[config.mk]
export PLATFORM = ihp-sg13g2
export DESIGN_NAME = branch_outcome_tracker
export DESIGN_NICKNAME = d
export VERILOG_FILES = /design/src/rtl/branch_outcome_tracker.sv
export SDC_FILE = /design/constraint.sdc
export NUM_CORES = 1
export LEC_CHECK = 0
export BUFFER_PORTS_ARGS = -buffer_cell sg13g2_buf_2
export CORE_ASPECT_RATIO = 0.9
export CORE_UTILIZATION = 40
export CTS_CLUSTER_SIZE = 6
export DETAILED_ROUTE_END_ITERATION = 6
export PLACE_DENSITY = 0.69
export SLEW_MARGIN = 20
export SYNTH_ARGS = -nofsm -noshare
export SYNTH_HDL_FRONTEND = slang
export SYNTH_SLANG_ARGS = --single-unit
[constraint.sdc]
create_clock -name clk -period 2.45 [get_ports clk]
set_clock_uncertainty 0.15 [all_clocks]
set_input_delay 0.735 -clock clk [delete_from_list [all_inputs] [get_ports clk]]
set_output_delay 0.735 -clock clk [all_outputs]
set_load 0.1 [all_outputs]
[src/rtl/branch_outcome_tracker.sv]
// In-flight branch tracker: records predictor directions at IF and scores them
// against the actual outcome when the same branch resolves in WB (FIFO order).
module branch_outcome_tracker #(
  parameter int unsigned DEPTH = 8
) (
  input  logic                     clk,
  input  logic                     rst_n,
  input  logic                     if_isbranch,
  input  logic [15:0]              if_pc,
  input  logic                     lc_pred_taken,
  input  logic                     gl_pred_taken,
  input  logic                     wbisbranch,
  input  logic [15:0]              wb_pcplus2,
  input  logic                     wb_taken,
  input  logic                     flush,
  output logic                     lc_pred_correct,
  output logic                     gl_pred_correct,
  output logic                     full,
  output logic                     empty,
  output logic [$clog2(DEPTH):0]   count,
  output logic                     err_overflow,
  output logic                     err_underflow,
  output logic                     err_pc_mismatch
);

  localparam int unsigned AW = $clog2(DEPTH);
  localparam int unsigned CW = AW + 1;

  logic [15:0]   r_pc [DEPTH];
  logic          r_lc [DEPTH];
  logic          r_gl [DEPTH];
  logic [AW-1:0] r_head;
  logic [AW-1:0] r_tail;
  logic [CW-1:0] r_count;
  logic          r_err_overflow;
  logic          r_err_underflow;
  logic          r_err_pc_mismatch;

  logic          w_full;
  logic          w_empty;
  logic          w_pop;
  logic          w_push;
  logic [AW-1:0] w_head_nxt;
  logic [AW-1:0] w_tail_nxt;
  logic [15:0]   w_exp_pc;

  assign w_full     = (r_count == CW'(DEPTH));
  assign w_empty    = (r_count == '0);
  assign w_pop      = wbisbranch & ~w_empty;
  // A pop frees the head slot this edge, so a full FIFO may still accept a push.
  assign w_push     = if_isbranch & ~flush & (~w_full | w_pop);
  assign w_head_nxt = r_head + AW'(1);
  assign w_tail_nxt = r_tail + AW'(1);
  assign w_exp_pc   = wb_pcplus2 - 16'h0002;

  assign lc_pred_correct = w_pop & (r_lc[r_head] == wb_taken);
  assign gl_pred_correct = w_pop & (r_gl[r_head] == wb_taken);
  assign full            = w_full;
  assign empty           = w_empty;
  assign count           = r_count;
  assign err_overflow    = r_err_overflow;
  assign err_underflow   = r_err_underflow;
  assign err_pc_mismatch = r_err_pc_mismatch;

  always_ff @(posedge clk) begin
    if (w_push) begin
      r_pc[r_tail] <= if_pc;
      r_lc[r_tail] <= lc_pred_taken;
      r_gl[r_tail] <= gl_pred_taken;
    end
  end

  always_ff @(posedge clk) begin
    if (!rst_n) begin
      r_head            <= '0;
      r_tail            <= '0;
      r_count           <= '0;
      r_err_overflow    <= 1'b0;
      r_err_underflow   <= 1'b0;
      r_err_pc_mismatch <= 1'b0;
    end else begin
      if (w_pop) begin
        r_head <= w_head_nxt;
      end
      if (flush) begin
        // Collapse the queue onto the post-pop head; younger entries are wrong-path.
        r_tail  <= w_pop ? w_head_nxt : r_head;
        r_count <= '0;
      end else begin
        if (w_push) begin
          r_tail <= w_tail_nxt;
        end
        unique case ({w_push, w_pop})
          2'b10:   r_count <= r_count + CW'(1);
          2'b01:   r_count <= r_count - CW'(1);
          default: r_count <= r_count;
        endcase
      end
      if (if_isbranch & ~flush & w_full & ~w_pop) begin
        r_err_overflow <= 1'b1;
      end
      if (wbisbranch & w_empty) begin
        r_err_underflow <= 1'b1;
      end
      if (w_pop && (r_pc[r_head] != w_exp_pc)) begin
        r_err_pc_mismatch <= 1'b1;
      end
    end
  end

endmodule

* Word level (Yosys, flattened, before mapping)
Memory sizes are Yosys's and may differ from the RTL's. A register that Yosys moved wholly into a read port is not among the register bits.
Index checks and enable logic that the tools add are counted.
** Operators by class
- Add/subtract/negate cells :: 5
- Equal/unequal tests :: 6
- Multiplexer cells :: 9
- Bitwise operators :: 14
- Reductions and logical operators :: 5
** Operator list (number)
- $mux 3 :: 6
- $ne 16x16->1 :: 1
- $sub 16x2->16 const B :: 1
- $and 1x1->1 :: 8
- $pmux 4 s2 :: 1
- $add 3x1->3 const B :: 2
- $not 1->1 :: 5
- $add 4x1->4 const B :: 1
- $eq 4x4->1 const B :: 1
- $logic_not 4->1 :: 1
- $reduce_bool 2->1 :: 2
- $sub 4x1->4 const B :: 1
- $eq 1x1->1 :: 2
- $eq 2x1->1 const B :: 1
- $eq 2x2->1 const B :: 1
- $mux 1 :: 2
- $reduce_or 2->1 :: 1
- $logic_and 1x1->1 :: 1
- $or 1x1->1 :: 1
** Word-level totals
- Flip-flop bits (word level) :: 13
- RAM bits :: 144
- Input port bits :: 40
- Word-level logic and storage cells :: 48
- Memories kept :: 3
** Memories
- r_pc :: depth 8, bits a word 16, read ports 1, clocked after Yosys merged registers in 1, write ports 1, line 29 : logic [15:0] r_pc [DEPTH];
- r_gl :: depth 8, bits a word 1, read ports 1, clocked after Yosys merged registers in 1, write ports 1, line 31 : logic r_gl [DEPTH];
- r_lc :: depth 8, bits a word 1, read ports 1, clocked after Yosys merged registers in 1, write ports 1, line 30 : logic r_lc [DEPTH];

* Logic depth before layout (Yosys ltp)
Gate-level depths: netlist of the first run.
- Depth in word-level cells :: 7
- Gate-level depth with buffers :: 10
- Mapped depth without buffers :: 7

* Worst setup path before layout of the first run
OpenSTA, ideal clock, no wires.
- Kind :: flip-flop to output port
- Start :: reg r_count[0] (netlist: count[0])
- End :: out gl_pred_correct
- Arrival time :: 2.540 ns
- Data required time :: 1.565 ns
- Setup slack :: -0.975 ns
- Cell stages (with the launch flop) :: 6
- Buffers on the path :: 2
- Cells stage by stage :: dfrbpq_1 > buf_2 > nor4_1 > nor2b_1 > buf_4 > and2_1
** Between the ends
- Longest elaborated chain between the ends :: 4
** RTL lines
- start: declaration :: line 34 : logic [CW-1:0] r_count;
- start signal: assignment :: line 94 : 2'b10: r_count <= r_count + CW'(1);
- start signal: assignment :: line 95 : 2'b01: r_count <= r_count - CW'(1);
- start signal: assignment :: line 96 : default: r_count <= r_count;
- $logic_not 4->1 :: line 48 : assign w_empty = (r_count == '0);
- via empty :: line 19 : output logic empty,
- $not 1->1 :: line 49 : assign w_pop = wbisbranch & ~w_empty;
- $and 1x1->1 :: line 49
- $and 1x1->1 :: line 57 : assign gl_pred_correct = w_pop & (r_gl[r_head] == wb_taken);
- end: declaration :: line 17 : output logic gl_pred_correct,
The timed path passes the listed nets, and every way through them passes these cells.

==> flow_metrics.env, run 1 <==
export IMPL_status="finished, violations left"
export IMPL_violations="max-fanout violations"
export IMPL_synth_top_area_cell="dfrbpq_1"
export IMPL_io_pins=51
export IMPL_synthToLayoutAreaGrowth_pct=19.6
export IMPL_die_w_um=236
export IMPL_relSlewSlack_pct=86.6
export IMPL_drtPass1Iterations=4
export IMPL_layout_common_cells="171 x mux2_1, 157 x tiehi, 152 x dfrbpq_1"
export IMPL_p_per_area_nw_per_um2=452
export IMPL_cts_setup_buffers=0
export IMPL_clk_pin_slew_worst_paths_ps=30
export IMPL_cts_tree="built"
export IMPL_tns_ps=0
export IMPL_path_max_fanout=8
export IMPL_final_max_slew_viol_count=0
export IMPL_drtIter0Drc=144
export IMPL_viasPerCell=5.71
export IMPL_ys_warn_count=1
export IMPL_fin_crit_ps=2310
export IMPL_numPortBuffers=50
export IMPL_cts_root_buf="buf_8"
export IMPL_dr_total_vias=4676
export IMPL_fillCellCount=1965
export IMPL_fmax_mhz=434
export IMPL_die_area_um2=50800
export IMPL_core_area_um2=35600
export IMPL_fanout_violations=1
export IMPL_antenna_cells=0
export IMPL_critical_path_class="reg -> out"
export IMPL_wire_per_inst_um=29.9
export IMPL_required_ps=1560
export IMPL_wl_metal3_um=10800
export IMPL_power_w=0.00784
export IMPL_finalHoldViolCount=0
export IMPL_syn_area_per_cell_um2=25.6
export IMPL_endpoint_kind="output pin"
export IMPL_fin_cells=819
export IMPL_gp_congestion=0.454
export IMPL_clk_latency_ps=370
export IMPL_arrival_ps=1420
export IMPL_vdd_ir_drop_max_mv=9.70
export IMPL_yosys_top_cells_area="dfrbpq_1 53%, mux2_1 21%, mux4_1 8.9%"
export IMPL_drc=0
export IMPL_fp_dieH_um=216
export IMPL_wirelength_um=24500
export IMPL_syn_area_um2=14500
export IMPL_grt_ovfl_total=0
export IMPL_finalCritPeriodShare_pct=94.1
export IMPL_hpwl_um=17900
export IMPL_synth_cells=567
export IMPL_worst_hold_path_type="reg -> reg"
export IMPL_drive_gt1_share_pct=16.2
export IMPL_grt_pass1_wl_um=37600
export IMPL_drv_cap=0
export IMPL_antenna_found_initial=0
export IMPL_floorplan_initialDensity_pct=40.8
export IMPL_rsz0062_at_grt="false"
export IMPL_cts_sinks=157
export IMPL_ys_seq_elements=157
export IMPL_p_leak_nw=1260
export IMPL_grt_max_degree=17
export IMPL_track_usage_pct=6.60
export IMPL_h_tree_depth=5
export IMPL_finalSetupViolCount=0
export IMPL_num_rows=47
export IMPL_startpoint_type="flip-flop"
export IMPL_postRouteAntennaNets=0
export IMPL_grt_pass1_vias=5185
export IMPL_numPlacedInstances=765
export IMPL_synth_distinct_cells=39
export IMPL_taps=0
export IMPL_synth_yosys_seq_area_share_pct=53.1
export IMPL_layout_commonest_cell="mux2_1"
export IMPL_nNetsFinal=856
export IMPL_worst_slew_pin_slew_ps=337
export IMPL_r2r_setup_slack_ps=450
export IMPL_clk_path_buf_depth=3
export IMPL_wl_metal2_um=13500
export IMPL_synthFlopType="dfrbpq_1"
export IMPL_dr_wl_metal4_um=189
export IMPL_numCtsBuffers=49
export IMPL_yosys_area_top_type_share_pct=53.1
## flip-flops by register name, indices dropped and copies added, names as in the netlist
name,flops
r_pc,128
err_overflow,1
err_underflow,1
r_lc,8
count,4
err_pc_mismatch,1
r_gl,8
r_tail,3
r_head,3
## cell type report
cell class | instances | area, um^2 | area share [%]
sequential | 157 | 7700 | 44.4
multi-input combinational | 347 | 5980 | 34.5
clock buffer | 51 | 1520 | 8.76
tie | 157 | 1140 | 6.57
timing repair buffer | 98 | 949 | 5.47
inverter | 6 | 32.7 | 0.188
clock inverter | 3 | 16.3 | 0.0942
## stage by stage
stage | utilization [%] | hold WS (ps) | cell area, um^2 | setup WS (ps)
after floorplan | - | 149 | 15700 | -51.7
after global placement | 44.4 | 123 | 15800 | 242
after detailed placement | 44.4 | 129 | 15800 | 242
after CTS | 48.7 | 136 | 17300 | 112
after global routing | 48.7 | 145 | 17300 | 77.5
final | 48.7 | 131 | 17300 | 144
## cells in the mapped netlist (all sizes together) (3+ instances only)
library cell,n
a21oi,12
and2,5
buf,56
dfrbpq,157
inv,6
mux2,172
mux4,34
nand2,10
nand2b,5
nand3,11
nand3b,7
nand4,3
nor2,15
nor2b,10
nor3,5
nor4,9
o21ai,10
or2,4
or4,3
xnor2,14
xor2,10
## worst max-delay path, stage by stage, from the launching register on
cell      delay, ps
dfrbpq_2        300
mux4_1          290
mux2_1          150
xnor2_1          80
and2_2          140
buf_16           90
## path summary, 6_finish.rpt
kind | end | depth (start not counted) | from
max | lc_pred_correct | 5 | r_head[2]
min | err_underflow | 2 | err_underflow
max reg2reg | err_pc_mismatch | 9 | r_head[2]
min reg2reg | err_underflow | 2 | err_underflow
## routing by layer
layer   part of all wire (%)  vias up  global-route usage [%]
Metal5                     0        -                       0
Metal4                  0.77        0                  0.0521
Metal3                    44       37                    10.8
Metal2                    55     2077                    16.1
Metal1                     -     2562                       -
## power by group
group / internal (W) / switching [W]
registers: 0.00409 / 0.000162
clock network: 0.00195 / 0.000875
logic: 0.000476 / 0.000284
total: 0.00652 / 0.00132
## what timing repair did
action,in CTS,in global routing
endpoints found under the setup margin,2,0
hold buffers,0,0
resized for setup,1,0
## cell families after synthesis
group	Yosys count	synth area share, %
DFF	157	53.1
muxes	206	30.5
and+or+nand+nor	92	6.57
AOI/OAI and AO/OA	25	1.68
xor gates and xnor gates	24	2.40
other	1	0.0501
buffers and inverters	62	5.77
Power figures use the tool's default switching activity.
==> run 2, diff against run 1 <==
--- a/config.mk
+++ b/config.mk
@@ -10,7 +10,7 @@
 export CORE_UTILIZATION = 40
 export CTS_CLUSTER_SIZE = 6
 export DETAILED_ROUTE_END_ITERATION = 6
-export PLACE_DENSITY = 0.69
+export PLACE_DENSITY_LB_ADDON = 0.08
 export SLEW_MARGIN = 20
 export SYNTH_ARGS = -nofsm -noshare
 export SYNTH_HDL_FRONTEND = slang
==> constraint.sdc (replaced) <==
create_clock -name clk -period 1.9 [get_ports clk]
set_clock_uncertainty 0.15 [all_clocks]
set_input_delay 0.57 -clock clk [delete_from_list [all_inputs] [get_ports clk]]
set_output_delay 0.57 -clock clk [all_outputs]
set_load 0.02 [all_outputs]
==> run 2 against run 1 <==
- the flow finishes with violations (max-fanout violations, negative setup slack)
- via count up 4.0%
- critical path depth up 1
- cell count up 3.5%
- sequential cell count unchanged
- worst hold slack better by 4.2 ps
- clock power up 29%
- critical endpoint unchanged
- sequential share of layout area down 1.4 points
- first-iteration DRC count up 19%
- highest routed layer unchanged
- critical path type unchanged
==> flow_metrics.env, run 2 (synthesized netlist as in run 1, its figures left out) <==
export IMPL_hpwl_um=19400
export IMPL_wirelength_um=26300
export IMPL_cts_tree="built"
export IMPL_fanout_violations=1
export IMPL_antenna_cells=0
export IMPL_drv_cap=0
export IMPL_worst_hold_path_type="reg -> reg"
export IMPL_drtIter0Drc=171
export IMPL_multiInputGateArea_um2=5980
export IMPL_fp_dieH_um=216
export IMPL_p_per_area_nw_per_um2=565
export IMPL_setup_ws_ps=-133
export IMPL_seqCellArea_um2=7690
export IMPL_grt_max_degree=17
export IMPL_wire_per_inst_um=31.0
export IMPL_taps=0
export IMPL_violations="max-fanout violations, negative setup slack"
export IMPL_clk_path_buf_depth=3
export IMPL_rsz0062_at_grt="true"
export IMPL_io_pins=51
export IMPL_finalSetupViolCount=2
export IMPL_cpMostUsedCell="buf_8"
export IMPL_num_rows=47
export IMPL_synthToLayoutAreaGrowth_pct=23.3
export IMPL_arrival_ps=1310
export IMPL_grt_ovfl_total=0
export IMPL_h_tree_depth=5
export IMPL_worst_slew_pin_slew_ps=389
export IMPL_finalHoldViolCount=0
export IMPL_slowest_stage="mux4_1"
export IMPL_postCtsHoldBufs=0
export IMPL_tns_ps=-229
export IMPL_dr_total_vias=4862
export IMPL_fin_cells=848
export IMPL_crit_chain="buf_8, mux4_1, mux2_1, xnor2_1, and2_2, buf_8"
export IMPL_finalCritPeriodShare_pct=107
export IMPL_track_usage_pct=7.07
export IMPL_nNetsFinal=887
export IMPL_relSlewSlack_pct=84.5
export IMPL_top_register="r_pc"
export IMPL_die_w_um=236
export IMPL_postRouteAntennaNets=0
export IMPL_layout_commonest_cell="mux2_1"
export IMPL_reg_largest_list="r_pc x128, r_gl x8, r_lc x8"
export IMPL_core_area_um2=35600
export IMPL_floorplan_initialDensity_pct=40.8
export IMPL_die_area_um2=50800
export IMPL_endpoint_kind="output pin"
export IMPL_power_w=0.0101
export IMPL_p_leak_nw=1240
export IMPL_fillCellCount=1909
export IMPL_vdd_ir_drop_max_mv=11.1
export IMPL_largest_register_ffs=128
export IMPL_startpoint_type="flip-flop"
export IMPL_slowest_delay_ps=230
export IMPL_fin_crit_ps=2030
export IMPL_grt_pass1_vias=5496
export IMPL_layout_common_cells="170 x mux2_1, 157 x tiehi, 156 x dfrbpq_1"
export IMPL_drc=0
export IMPL_antenna_found_initial=0
export IMPL_numPortBuffers=50
export IMPL_grt_pass1_wl_um=40200
export IMPL_numPlacedInstances=793
export IMPL_path_max_fanout=5
export IMPL_numCtsBuffers=49
export IMPL_critical_path_class="reg -> out"
export IMPL_clk_pin_slew_worst_paths_ps=30
export IMPL_status="finished, violations left"
export IMPL_design_area_um2=17900
export IMPL_gp_congestion=0.465
export IMPL_viasPerCell=5.73
export IMPL_required_ps=1180
export IMPL_clk_latency_ps=360
export IMPL_cts_sinks=157
export IMPL_place_area_um2=16300
export IMPL_drive_gt1_share_pct=18.3
export IMPL_fmax_mhz=492
export IMPL_drtPass1Iterations=4
export IMPL_cts_root_buf="buf_8"
export IMPL_final_max_slew_viol_count=0
-- run 2: layer usage --
| layer | routed length [um] | track usage [%] | up-vias |
|---|---|---|---|
| Metal3 | 12000 | 12.0 | 22 |
| Metal5 | 0 | 0 | - |
| Metal1 | - | - | 2618 |
| Metal2 | 14100 | 16.8 | 2222 |
| Metal4 | 94 | 0 | 0 |
-- run 2: power breakdown --
group / internal (W) / switching (W) / total [W]
sequential: 0.00528 / 0.000203 / 0.00548
clock: 0.00250 / 0.00113 / 0.00363
combinational: 0.000637 / 0.000355 / 0.000992
-- run 2: per-stage QoR --
| stage | hold WS (ps) | utilization [%] | setup WS (ps) |
|---|---|---|---|
| after floorplan | 149 | - | 101 |
| after global placement | 125 | 45.7 | -71.5 |
| after detailed placement | 133 | 45.7 | -91.9 |
| after CTS | 141 | 50.2 | -170 |
| after global routing | 158 | 50.2 | -189 |
| final | 135 | 50.2 | -133 |
-- run 2: path summary, 6_finish.rpt --
| check | start | endpoint | slack (ps) | cells past startpoint |
|---|---|---|---|---|
| max reg2reg | r_head[2] | err_pc_mismatch | 50 | 11 |
| max | r_head[2] | lc_pred_correct | -130 | 6 |
| min | err_overflow | err_overflow | 130 | 2 |
| min reg2reg | err_overflow | err_overflow | 130 | 2 |
-- run 2: worst max-delay path, delay by kind of cell, from the launching register on --
kind,cells,cell delay (ps)
mux,2,360
simple gates,1,130
xor+xnor,1,100
buf+inv,2,170
flops,1,190
-- run 2: area by class of cell --
class | instances | area share [%]
Timing Repair Buffer | 129 | 8.43
Tie cell | 157 | 6.38
Multi-Input combinational cell | 347 | 33.4
Sequential cell | 157 | 43.1
Inverter | 6 | 0.183
Clock inverter | 3 | 0.0914
Clock buffer | 49 | 8.42
-- run 2: timing repair --
item                       in CTS  in global routing
setup endpoints to repair       2                  3
pin swaps                       4                  3
setup buffers                   3                  0
gates resized for setup         7                  2
